--- config.mk ---
export PLATFORM = asap7
export DESIGN_NAME = sram_fifo_arbiter
export DESIGN_NICKNAME = d
export VERILOG_FILES = /design/src/rtl/sram_fifo_arbiter.sv
export SDC_FILE = /design/constraint.sdc
export NUM_CORES = 1
export LEC_CHECK = 0
export ABC_AREA = 1
export BUFFER_PORTS_ARGS = -buffer_cell BUFx2_ASAP7_75t_R
export CORE_AREA = 1 1 11.6 22.3
export CORNER = BC
export DETAILED_ROUTE_END_ITERATION = 10
export DIE_AREA = 0 0 12.6 23.3
export PLACE_DENSITY = 0.82
export SLEW_MARGIN = 20
export SYNTH_ARGS = -nofsm -noshare
export SYNTH_HDL_FRONTEND = slang
export SYNTH_SLANG_ARGS = --single-unit
--- constraint.sdc ---
# times in ps, capacitances in fF
create_clock -name BUS_CLK -period 490 [get_ports BUS_CLK]
set_input_delay 73.5 -clock BUS_CLK [delete_from_list [all_inputs] [get_ports BUS_CLK]]
set_output_delay 73.5 -clock BUS_CLK [all_outputs]
set_load 1 [all_outputs]
--- src/rtl/sram_fifo_arbiter.sv ---
`default_nettype none
// ============================================================================
// Module   : sram_fifo_arbiter
// Brief    : Runs a pipelined ZBT SSRAM as one circular 16-bit FIFO with a
//            round-robin write/read command arbiter.
// Revision : 1.0 - initial release
// ============================================================================
module sram_fifo_arbiter #(
    parameter int ADDR_WIDTH = 20
) (
    input  logic                  BUS_CLK,
    input  logic                  BUS_RST,
    input  logic                  ENABLE,
    input  logic                  WR_REQ,
    input  logic [15:0]           WR_DATA,
    output logic                  WR_ACK,
    input  logic                  RD_REQ,
    output logic                  RD_ACK,
    output logic                  RD_VALID,
    output logic [15:0]           RD_DATA,
    output logic                  FULL,
    output logic                  EMPTY,
    output logic [ADDR_WIDTH:0]   SIZE,
    output logic [22:0]           SRAM_ADD,
    output logic                  SRAM_ADV_LD_N,
    output logic                  SRAM_WE_N,
    output logic [1:0]            SRAM_BW_N,
    output logic                  SRAM_OE_N,
    output logic [15:0]           SRAM_DQ_OUT,
    output logic                  SRAM_DQ_OE,
    input  logic [15:0]           SRAM_DQ_IN
);

    localparam logic [ADDR_WIDTH:0] c_DEPTH       = {1'b1, {ADDR_WIDTH{1'b0}}};
    localparam logic [0:0]          c_GRANT_WRITE = 1'b0;
    localparam logic [0:0]          c_GRANT_READ  = 1'b1;

    // Pointers, fill level and arbitration history
    logic [ADDR_WIDTH-1:0] wr_ptr_q, wr_ptr_d;
    logic [ADDR_WIDTH-1:0] rd_ptr_q, rd_ptr_d;
    logic [ADDR_WIDTH:0]   size_q, size_d;
    logic                  full_q, full_d;
    logic                  empty_q, empty_d;
    logic [0:0]            last_grant_q, last_grant_d;

    // SRAM command bus
    logic [22:0]           sram_add_q, sram_add_d;
    logic                  adv_ld_n_q, adv_ld_n_d;
    logic                  we_n_q, we_n_d;
    logic [1:0]            bw_n_q, bw_n_d;

    // Write-data pipeline: grant -> stage1 -> stage2 -> DQ drive
    logic                  wpipe1_vld_q, wpipe1_vld_d;
    logic [15:0]           wpipe1_data_q, wpipe1_data_d;
    logic                  wpipe2_vld_q, wpipe2_vld_d;
    logic [15:0]           wpipe2_data_q, wpipe2_data_d;
    logic                  dq_oe_q, dq_oe_d;
    logic [15:0]           dq_out_q, dq_out_d;

    // Read-data pipeline: grant -> stage1 -> stage2 -> OE cycle -> capture
    logic                  rpipe1_vld_q, rpipe1_vld_d;
    logic                  rpipe2_vld_q, rpipe2_vld_d;
    logic                  oe_n_q, oe_n_d;
    logic                  rd_valid_q, rd_valid_d;
    logic [15:0]           rd_data_q, rd_data_d;

    // Arbitration
    logic [1:0]            wr_pend;
    logic [ADDR_WIDTH:0]   rd_avail;
    logic                  wr_ok;
    logic                  rd_ok;
    logic                  grant_wr;
    logic                  grant_rd;
    logic [22:0]           addr_ext;

    // Words granted for write in the last two cycles are not yet in the SRAM
    // array when a read issued now would fetch them, so they are not readable.
    always_comb begin
        wr_pend  = {1'b0, wpipe1_vld_q} + {1'b0, wpipe2_vld_q};
        rd_avail = size_q - {{(ADDR_WIDTH-1){1'b0}}, wr_pend};
        wr_ok    = ENABLE & WR_REQ & ~full_q & ~BUS_RST;
        rd_ok    = ENABLE & RD_REQ & (rd_avail != '0) & ~BUS_RST;
        grant_wr = 1'b0;
        grant_rd = 1'b0;
        if (wr_ok && rd_ok) begin
            grant_wr = (last_grant_q == c_GRANT_READ);
            grant_rd = (last_grant_q == c_GRANT_WRITE);
        end else begin
            grant_wr = wr_ok;
            grant_rd = rd_ok;
        end
    end

    always_comb begin
        wr_ptr_d     = wr_ptr_q;
        rd_ptr_d     = rd_ptr_q;
        size_d       = size_q;
        last_grant_d = last_grant_q;
        if (grant_wr) begin
            wr_ptr_d     = wr_ptr_q + 1'b1;
            size_d       = size_q + 1'b1;
            last_grant_d = c_GRANT_WRITE;
        end else if (grant_rd) begin
            rd_ptr_d     = rd_ptr_q + 1'b1;
            size_d       = size_q - 1'b1;
            last_grant_d = c_GRANT_READ;
        end
        full_d  = (size_d == c_DEPTH);
        empty_d = (size_d == '0);
    end

    always_comb begin
        addr_ext                   = '0;
        addr_ext[ADDR_WIDTH-1:0]   = grant_wr ? wr_ptr_q : rd_ptr_q;
        sram_add_d                 = sram_add_q;
        adv_ld_n_d                 = 1'b1;
        we_n_d                     = 1'b1;
        bw_n_d                     = 2'b11;
        if (grant_wr || grant_rd) begin
            sram_add_d = addr_ext;
            adv_ld_n_d = 1'b0;
        end
        if (grant_wr) begin
            we_n_d = 1'b0;
            bw_n_d = 2'b00;
        end
    end

    always_comb begin
        wpipe1_vld_d  = grant_wr;
        wpipe1_data_d = grant_wr ? WR_DATA : wpipe1_data_q;
        wpipe2_vld_d  = wpipe1_vld_q;
        wpipe2_data_d = wpipe1_data_q;
        dq_oe_d       = wpipe2_vld_q;
        dq_out_d      = wpipe2_vld_q ? wpipe2_data_q : dq_out_q;
    end

    // SRAM drives read data during the OE cycle; it is captured at its end.
    always_comb begin
        rpipe1_vld_d = grant_rd;
        rpipe2_vld_d = rpipe1_vld_q;
        oe_n_d       = ~rpipe2_vld_q;
        rd_valid_d   = ~oe_n_q;
        rd_data_d    = ~oe_n_q ? SRAM_DQ_IN : rd_data_q;
    end

    always_ff @(posedge BUS_CLK) begin
        if (BUS_RST) begin
            wr_ptr_q      <= '0;
            rd_ptr_q      <= '0;
            size_q        <= '0;
            full_q        <= 1'b0;
            empty_q       <= 1'b1;
            last_grant_q  <= c_GRANT_READ;
            sram_add_q    <= '0;
            adv_ld_n_q    <= 1'b1;
            we_n_q        <= 1'b1;
            bw_n_q        <= 2'b11;
            wpipe1_vld_q  <= 1'b0;
            wpipe1_data_q <= '0;
            wpipe2_vld_q  <= 1'b0;
            wpipe2_data_q <= '0;
            dq_oe_q       <= 1'b0;
            dq_out_q      <= '0;
            rpipe1_vld_q  <= 1'b0;
            rpipe2_vld_q  <= 1'b0;
            oe_n_q        <= 1'b1;
            rd_valid_q    <= 1'b0;
            rd_data_q     <= '0;
        end else begin
            wr_ptr_q      <= wr_ptr_d;
            rd_ptr_q      <= rd_ptr_d;
            size_q        <= size_d;
            full_q        <= full_d;
            empty_q       <= empty_d;
            last_grant_q  <= last_grant_d;
            sram_add_q    <= sram_add_d;
            adv_ld_n_q    <= adv_ld_n_d;
            we_n_q        <= we_n_d;
            bw_n_q        <= bw_n_d;
            wpipe1_vld_q  <= wpipe1_vld_d;
            wpipe1_data_q <= wpipe1_data_d;
            wpipe2_vld_q  <= wpipe2_vld_d;
            wpipe2_data_q <= wpipe2_data_d;
            dq_oe_q       <= dq_oe_d;
            dq_out_q      <= dq_out_d;
            rpipe1_vld_q  <= rpipe1_vld_d;
            rpipe2_vld_q  <= rpipe2_vld_d;
            oe_n_q        <= oe_n_d;
            rd_valid_q    <= rd_valid_d;
            rd_data_q     <= rd_data_d;
        end
    end

    assign WR_ACK        = grant_wr;
    assign RD_ACK        = grant_rd;
    assign RD_VALID      = rd_valid_q;
    assign RD_DATA       = rd_data_q;
    assign FULL          = full_q;
    assign EMPTY         = empty_q;
    assign SIZE          = size_q;
    assign SRAM_ADD      = sram_add_q;
    assign SRAM_ADV_LD_N = adv_ld_n_q;
    assign SRAM_WE_N     = we_n_q;
    assign SRAM_BW_N     = bw_n_q;
    assign SRAM_OE_N     = oe_n_q;
    assign SRAM_DQ_OUT   = dq_out_q;
    assign SRAM_DQ_OE    = dq_oe_q;

endmodule
`default_nettype wire

==> results.toml, run 1 <==
[cts]
cts-resized-gates = 0
path_clk_slew_ps = 14
numCtsBuffers = 17
cts.sinks = 157
cts_tree = "built"
cts_max_path_buffers = 2
insertion_delay_ps = 66
cts_setup_buffers = 0
hold_buffers = 0
ctsHtreeMaxLevel = 4
cts_root_buffer = "BUFx4"

[worst_hold_path]
holdPathEnd = "wpipe1_data_q[4]"
hold_path_depth = 2
hold_class = "in -> reg"
holdCritStartpoint = "WR_DATA[4]"

[power]
ir_drop_v = 0.006718
p_switching_w = 0.0004683
power.density_nw_per_um2 = 9748
p_clk_frac = 0.360
pwr-share-comb = 0.261
pwr-share-seq = 0.379
p_leak_nw = 94.17
power_w = 0.001416
switching_share = 0.3307
power.internal_w = 0.0009479

[synth]
netlist_area_um2 = 130.0
synthCells = 1080
synthArstFlopShare = 0
ys_ff_latch = 157
yosysUniqueCellTypes = 34
synth-seq-area-share = 0.3523
synth_flop_cell = "DFFHQNx1"
synth.avg_cell_area_um2 = 0.1203
ys_warn_count = 1

[floorplanning]
die_h_um = 23.30
core_um2 = 221.8
ios = 124
die_w_um = 12.60
start_util = 0.5860
dieArea_um2 = 293.6
row_count = 78

[timing]
hold_viol = 0
worst_pin_slew_ps = 211.1
drv_slew = 0
slew_headroom = 0.3404
setup_violations = 0
setup_slack_ps = 16.61
setup_tns_ps = 0
rsz0062_at_grt = "no"
period_share = 0.9661
fmax_mhz = 2112
fin_crit_ps = 473.4
fin_skew_ps = 7.569

[routing]
num_vias = 8831
first_iter_violations = 139
vias_per_cell = 6.640
ant_nets = 0
firstDrtPassIters = 4
drcViolationCount = 0
routed_wl_um = 2496
wire_per_inst_um = 1.877

[critical_path]
worstSetupEndpointType = "primary output"
cp.arrival_ps = 400
rr_worst_depth = 18
r2r_end = "rd_ptr_q[15]"
critPathRequiredTime_ps = 417
reg2reg_from = "SIZE[0]"
crit_path_max_fanout = 12
critPathLaunchType = "flip-flop"
crit_type = "reg -> out"
rrSetupSlack_ps = 62

[placement]
dpl_cell_area_um2 = 137.8
place_ws_ps = 67.37
gp_congestion = 0.5795
dp_hpwl_um = 1872
portBuffers = 120

[status]
status = "completed"

[global_routing]
grt_max_degree = 87
grt_pass1_vias = 8399
grt-ovfl-total = 0
grt_usage = 0.1043
grt_first_pass_wirelength_um = 4017

[final_layout]
final_common_cell = "INVx1"
post-route-cell-area_um2 = 145.3
nFillCells = 1139
nNetsFinal = 1199
final_cell_mix = "167 x INVx1, 157 x DFFHQNx1, 144 x NAND2x1, 121 x BUFx2, 117 x NOR2x1"
n_antenna_cell = 0
areaGrowthSynthToFinish_pct = 11.80
drive_gt1_frac = 0.3092

[flow_run]
drv_cap = 0
critical path, cell delays in order, from the launching register on:
cell,delay (ps)
DFFHQNx1,46
INVx1,21
FAx1,31
NAND2x2,27
NOR2x2,21
NAND2x1,20
NOR2x2,15
NAND2x2,11
OAI21x1,9
NOR2x1,10
NAND2x1,8
OAI21x1,32
NOR2x1,52
BUFx2,31
flip-flops by register name (all words and copies together) (netlist names), 16 cells and up:
signal         count
SIZE              21
SRAM_ADD          20
rd_ptr_q          20
wr_ptr_q          20
RD_DATA           16
SRAM_DQ_OUT       16
wpipe1_data_q     16
wpipe2_data_q     16
how the worst max path moves through the flow:
stage | cells after the start | slack [ps] | end | from
2_1_floorplan | 16 | 98 | WR_ACK | SIZE[0]
3_3_place_gp | 18 | 75 | rd_ptr_q[15] | SIZE[0]
3_5_place_dp | 18 | 67 | rd_ptr_q[15] | SIZE[0]
4_1_cts | 13 | 17 | RD_ACK | SIZE[0]
5_1_grt | 13 | 1 | RD_ACK | SIZE[0]
6_report | 13 | 17 | RD_ACK | SIZE[0]
per-layer routing:
| layer | vias to the layer above | GRT usage | wire length, um |
|---|---|---|---|
| M1 | 3565 | - | - |
| M2 | 4737 | 0.2236 | 895 |
| M3 | 461 | 0.2270 | 1305 |
| M4 | 68 | 0.03008 | 239 |
| M5 | 0 | 0.02394 | 56 |
| M6 | 0 | 0 | 0 |
| M7 | - | 0 | 0 |
through the flow:
step	hold slack, ps	util	cells
floorplan	32.84	-	1082
global placement	33.24	0.6214	1298
detailed placement	33.74	0.6214	1298
CTS	17.92	0.6552	1330
global route	16.25	0.6552	1330
finish	19.87	0.6552	1330
cells in the mapped netlist (10+ instances only):
| cell | count | area share |
|---|---|---|
| AND2x2 | 47 | 0.032 |
| AND3x1 | 40 | 0.027 |
| AND4x1 | 10 | 0.0079 |
| AO21x1 | 34 | 0.023 |
| AO32x1 | 19 | 0.017 |
| AOI21x1 | 35 | 0.031 |
| BUFx2 | 42 | 0.024 |
| BUFx6f | 11 | 0.012 |
| DFFHQNx1 | 157 | 0.35 |
| INVx1 | 168 | 0.057 |
| NAND2x1 | 144 | 0.097 |
| NAND2x2 | 15 | 0.017 |
| NOR2x1 | 117 | 0.079 |
| NOR2x2 | 10 | 0.011 |
| NOR3x1 | 15 | 0.019 |
| OA211x2 | 19 | 0.017 |
| OA21x2 | 71 | 0.056 |
| OAI21x1 | 45 | 0.040 |
| XOR2x2 | 29 | 0.036 |
final cells by class:
class                   instances  area, um2  share of cell area
clock buffers                  20      4.316             0.02970
multi-input cells             678      69.78              0.4803
clock inverters                12      3.164             0.02178
flip-flops and latches        157      45.78              0.3151
well taps                     156      4.549             0.03131
inverters                     172      7.596             0.05228
tie cells                       3     0.1312           0.0009032
repair buffers                132      9.973             0.06864
cells by family (layout without fill, tap and decap cells):
logic type,after synthesis,in the layout,synth area share
and+or+nand+nor,420,420,0.3085
buffers and inverters,244,336,0.1104
AOI/OAI and AO/OA,227,227,0.1897
DFF,157,157,0.3523
xor gates and xnor gates,30,30,0.03714
adders and majority gates,1,1,0.001571
other,1,3,0.0003366
power groups by stage:
stage | logic, W | registers (W) | clock network (W)
detailed placement | 0.000368 | 0.000553 | 0
global route | 0.000385 | 0.000537 | 0.000529
floorplan | 0.000343 | 0.000538 | 0
CTS | 0.000369 | 0.000537 | 0.000515
finish | 0.000370 | 0.000537 | 0.000509
global placement | 0.000364 | 0.000552 | 0
(Power assumes the default switching activity.)
==> run 2, diff against run 1 <==
PLACE_DENSITY = 0.86   (was 0.82)
==> run 2 against run 1 <==
Net effect: die area stayed put; routed wire length is 1.9% higher; global-route usage is 0.15 points higher; highest routed layer unchanged; via count is 1.2% higher; register-to-register slack hardly changed; largest cell class unchanged; total power is 3.7% higher; sequential power hardly changed; combinational power hardly changed; clock power is 9.8% higher.
==> results.toml, run 2 (synthesis gave the netlist of run 1 again) <==
[status]
status = "completed"

[timing]
period_share = 0.9742
worst_pin_slew_ps = 149.6
fin_crit_ps = 477.3
fmax_mhz = 2095
setup_tns_ps = 0
drv_slew = 0
hold_viol = 0
slew_headroom = 0.5325
setup_violations = 0
fin_skew_ps = 4.528
setup_slack_ps = 12.66
rsz0062_at_grt = "no"

[floorplanning]
die_w_um = 12.60
die_h_um = 23.30
dieArea_um2 = 293.6
core_um2 = 221.8
row_count = 78
start_util = 0.5860
ios = 124

[critical_path]
critPathLaunchType = "flip-flop"
cp-endpoint = "WR_ACK"
crit_type = "reg -> out"
rr_worst_depth = 20
cp.arrival_ps = 404
crit_path_max_fanout = 47
r2r_end = "EMPTY"
reg2reg_from = "SIZE[0]"
critPathRequiredTime_ps = 417
worstSetupEndpointType = "primary output"
crit_start = "SIZE[0]"
rrSetupSlack_ps = 61

[routing]
firstDrtPassIters = 4
ant_nets = 0
vias_per_cell = 6.723
wire_per_inst_um = 1.912
m4WireLength_um = 247
num_vias = 8941
drcViolationCount = 0
wl_m3_um = 1313
routed_wl_um = 2543
wl_m2_um = 911
first_iter_violations = 135

[placement]
dpl_cell_area_um2 = 137.6
portBuffers = 120
dp_hpwl_um = 1882
gp_congestion = 0.5780
place_ws_ps = 42.44

[final_layout]
areaGrowthSynthToFinish_pct = 12.43
final_cell_mix = "166 x INVx1, 157 x DFFHQNx1, 143 x NAND2x1, 119 x BUFx2, 116 x NOR2x1"
nFillCells = 1086
multi_input_area_um2 = 69.90
final_common_cell = "INVx1"
nNetsFinal = 1199
drive_gt1_frac = 0.3118
largest_reg_flops = 21
n_antenna_cell = 0
seq_area_um2 = 45.78
post-route-cell-area_um2 = 146.1
utilization = 0.6588

[cts]
cts_root_buffer = "BUFx4"
cts_max_path_buffers = 2
ctsHtreeMaxLevel = 4
path_clk_slew_ps = 15
cts_tree = "built"
numCtsBuffers = 17
cts.sinks = 157
insertion_delay_ps = 64

[global_routing]
grt_max_degree = 71
grt_first_pass_wirelength_um = 4099
grt_usage = 0.1058
grt-ovfl-total = 0
grt_pass1_vias = 8525

[power]
ir_drop_v = 0.005656
p_leak_nw = 95.14
power.density_nw_per_um2 = 10060

[flow_run]
drv_cap = 0

[worst_hold_path]
hold_class = "in -> reg"
holdCritStartpoint = "WR_DATA[9]"
==> run 2: cell types whose count changed in the layout (fill, tap and decap cells not counted), sizes merged <==
cell and delta:
INV -1, BUF +1
==> run 2: layout make-up <==
| type | count | share of cell area |
|---|---|---|
| multi-input cells | 678 | 0.4784 |
| flip-flops and latches | 157 | 0.3133 |
| repair buffers | 132 | 0.06836 |
| inverters | 172 | 0.05209 |
| clock buffers | 21 | 0.03503 |
| well taps | 156 | 0.03113 |
| clock inverters | 11 | 0.02076 |
| tie cells | 3 | 0.0008981 |
==> run 2: worst max-delay path, cell delays in order (launching register included) <==
cell	delay, ps
DFFHQNx1	46
INVx2	14
FAx1	30
NAND2x2	28
NOR2x2	22
NAND2x2	16
NOR2x2	13
NAND2x2	11
NOR2x1	9
NOR2x1	11
NAND2x1	8
NOR2x1	10
AOI21x1	20
AOI21x1	16
BUFx6f	21
BUFx3	26
==> run 2: report_power, final <==
group	internal, W	switching, W	total [W]
sequential	0.000513	0.0000233	0.000537
clock	0.000325	0.000234	0.000559
combinational	0.000159	0.000214	0.000373
total	0.000997	0.000472	0.00147
==> run 2: how the worst min path moves through the flow <==
stage / endpoint / cells past startpoint
final: wpipe1_data_q[9] / 2
after global routing: wpipe1_data_q[13] / 2
after CTS: wpipe1_data_q[8] / 2
after detailed placement: rpipe2_vld_q / 1
after global placement: rpipe2_vld_q / 1
after floorplan: rpipe2_vld_q / 1
==> run 2: per-stage QoR <==
step | power, W | std cells | hold WS [ps]
after floorplan | 0.0008812 | 1082 | 32.84
after global placement | 0.0009157 | 1296 | 33.22
after detailed placement | 0.0009195 | 1296 | 33.42
after CTS | 0.001469 | 1328 | 19.94
after global routing | 0.001503 | 1330 | 18.83
final | 0.001469 | 1330 | 21.98
==> run 2: repair_timing <==
item,4_1_cts,5_1_grt
gates cloned,0,0
gates resized for setup,1,3
hold buffers,0,0
pin swaps,0,2
endpoints found under the setup margin,1,2
setup buffers,0,2
==> run 2: routing by layer <==
| metal | GRT usage | share of wire |
|---|---|---|
| M6 | 0 | 0 |
| M3 | 0.2269 | 0.52 |
| M4 | 0.02767 | 0.097 |
| M7 | 0 | 0 |
| M5 | 0.02752 | 0.028 |
| M2 | 0.2301 | 0.36 |
==> run 3, diff against run 2 <==
ABC_AREA = not set   (was 1)
CORE_AREA = 1 1 12.7 24.5   (was 1 1 11.6 22.3)
DIE_AREA = 0 0 13.7 25.5   (was 0 0 12.6 23.3)
GPL_TIMING_DRIVEN = 0   (was not set)
PLACE_DENSITY = 0.65   (was 0.86)
==> run 3 against run 2 <==
Net effect: clock power increased by 15%; via count decreased by 16%; synthesized cell count decreased by 22%; global-route usage decreased by 2.0 points; routed wire length decreased by 4.8%; critical endpoint unchanged; largest power group unchanged.
==> results.toml, run 3 <==
[status]
status = "completed"

[critical_path]
critPathRequiredTime_ps = 417
crit_start = "SIZE[0]"
slowest_delay_ps = 38
cp.arrival_ps = 407
crit_path_max_fanout = 19
cp-endpoint = "WR_ACK"
r2r_end = "wr_ptr_q[14]"
slowest_stage = "AND4x1"
critPathMostFrequentCell = "BUFx2"
rr_worst_depth = 13
worstSetupEndpointType = "primary output"
crit_chain = "BUFx2 -> INVx1 -> FAx1 -> AND4x1 -> AND5x1 -> XNOR2x2 -> AND5x2 -> AOI21x1 -> INVx2 -> BUFx3 -> BUFx2"
critPathLaunchType = "flip-flop"
reg2reg_from = "SIZE[0]"
crit_type = "reg -> out"
rrSetupSlack_ps = 40

[placement]
place_ws_ps = 28.38
dp_hpwl_um = 1906
gp_congestion = 0.5620
portBuffers = 120

[global_routing]
grt_busiest_layer = "M3"
grt_max_degree = 20
grt_util_m4 = 0.02637
grt_first_pass_wirelength_um = 3712
grtUsagem2 = 0.1565
grt_pass1_vias = 7161
grt_usage = 0.08570
grt_util_m3 = 0.1948
grt-ovfl-total = 0

[final_layout]
drive_gt1_frac = 0.3854
final_common_cell = "BUFx2"
n_antenna_cell = 0
utilization = 0.4811
nNetsFinal = 1024
areaGrowthSynthToFinish_pct = 21.25
final_cell_mix = "167 x BUFx2, 157 x DFFHQNx1, 127 x INVx1, 69 x NAND2x1, 61 x NOR2x1"
largest_reg_flops = 21

[cts]
cts_max_path_buffers = 2
cts.sinks = 157
cts_tree = "built"
hold_buffers = 0
insertion_delay_ps = 63
path_clk_slew_ps = 12
numCtsBuffers = 17
ctsHtreeMaxLevel = 4
cts_root_buffer = "BUFx8"

[worst_hold_path]
hold_class = "reg -> reg"

[routing]
drcViolationCount = 0
num_vias = 7487
wire_per_inst_um = 2.068
firstDrtPassIters = 4
first_iter_violations = 138
routed_wl_um = 2422
ant_nets = 0
vias_per_cell = 6.394

[synth]
yosysUniqueCellTypes = 37
synth_top_area_frac = 0.4260
synth.area.top_cells = "DFFHQNx1 43%, OA211x2 5.8%, NAND2x1 5.6%, INVx1 5.2%, NOR2x1 5.0%"
ys_top_cells_by_count = "157 x DFFHQNx1, 128 x INVx1, 69 x NAND2x1"
synthArstFlopShare = 0
synth-seq-area-share = 0.4260
ys_warn_count = 1
synth_largest_area_cell = "DFFHQNx1"
synth_flop_cell = "DFFHQNx1"
ys_ff_latch = 157
netlist_area_um2 = 107.5
yosysMostFrequentCell = "DFFHQNx1"
synth.avg_cell_area_um2 = 0.1272
synthCells = 845

[floorplanning]
row_count = 86
start_util = 0.3968
die_h_um = 25.50
die_w_um = 13.70
dieArea_um2 = 349.4
core_um2 = 270.8
ios = 124

[power]
power.density_nw_per_um2 = 11870
p_leak_nw = 85.99
ir_drop_v = 0.003657

[timing]
setup_slack_ps = 9.995
fin_skew_ps = 10.29
worst_pin_slew_ps = 56.47
setup_violations = 0
fin_crit_ps = 480.0
drv_slew = 0
fmax_mhz = 2083
rsz0062_at_grt = "no"
slew_headroom = 0.8235
period_share = 0.9796
hold_viol = 0
setup_tns_ps = 0

[flow_run]
drv_cap = 0
-- run 3: metal layers --
layer | wire (um) | part of all wire
M7 | 0 | 0
M6 | 0 | 0
M5 | 119 | 0.049
M4 | 148 | 0.061
M3 | 1324 | 0.55
M2 | 829 | 0.34
-- run 3: worst min-delay path by stage --
stage / cells past startpoint / from / endpoint / slack, ps
after floorplan: 1 / rpipe1_vld_q / rpipe2_vld_q / 33
after global placement: 1 / rpipe1_vld_q / rpipe2_vld_q / 33
after detailed placement: 1 / rpipe1_vld_q / rpipe2_vld_q / 33
after CTS: 1 / rpipe1_vld_q / rpipe2_vld_q / 28
after global routing: 2 / SRAM_DQ_IN[11] / RD_DATA[11] / 27
final: 1 / rpipe1_vld_q / rpipe2_vld_q / 24
-- run 3: logic make-up after synthesis --
logic type | Yosys count | synth area share
compound gates | 147 | 0.1513
xor+xnor | 40 | 0.05969
fa+ha+maj | 1 | 0.001899
buf+inv | 181 | 0.08859
flops | 157 | 0.4260
other cells | 1 | 0.0004070
simple gates | 318 | 0.2721
-- run 3: worst max-delay path, delay by kind of cell, from the launching register on --
family	cells	cell delay [ps]
compound gates	1	25
buf+inv	5	115
fa+ha+maj	1	25
xor+xnor	1	25
flops	1	35
simple gates	3	103
-- run 3: where the power goes --
group	switching [W]	internal, W	leakage, nW
Clock	0.000272	0.000372	7.48
Combinational	0.000176	0.000168	52.9
Sequential	0.0000208	0.000538	25.7
-- run 3: layout make-up --
| cell class | instances | area, um2 |
|---|---|---|
| timing repair buffer | 121 | 8.835 |
| sequential | 157 | 45.78 |
| inverter | 128 | 5.613 |
| buffer | 52 | 3.864 |
| clock buffer | 18 | 5.745 |
| clock inverter | 14 | 3.193 |
| tie | 3 | 0.1312 |
| fill | 1370 | 140.5 |
| tap | 172 | 5.016 |
| multi-input combinational | 506 | 52.12 |
-- run 3: what timing repair did --
item | in CTS | in global routing
setup buffers | 1 | 0
pin swaps | 1 | 0
gates resized for setup | 1 | 1
setup endpoints to repair | 1 | 1
-- run 3: through the flow --
step	area, um2	hold slack (ps)	std cells	power, W
3_5_place_dp	121.3	33.45	1139	0.0009151
2_1_floorplan	107.6	32.84	847	0.0008468
4_1_cts	130.3	28.49	1171	0.001550
6_report	130.3	24.24	1171	0.001547
3_3_place_gp	121.3	33.33	1139	0.0009143
5_1_grt	130.3	26.86	1171	0.001582
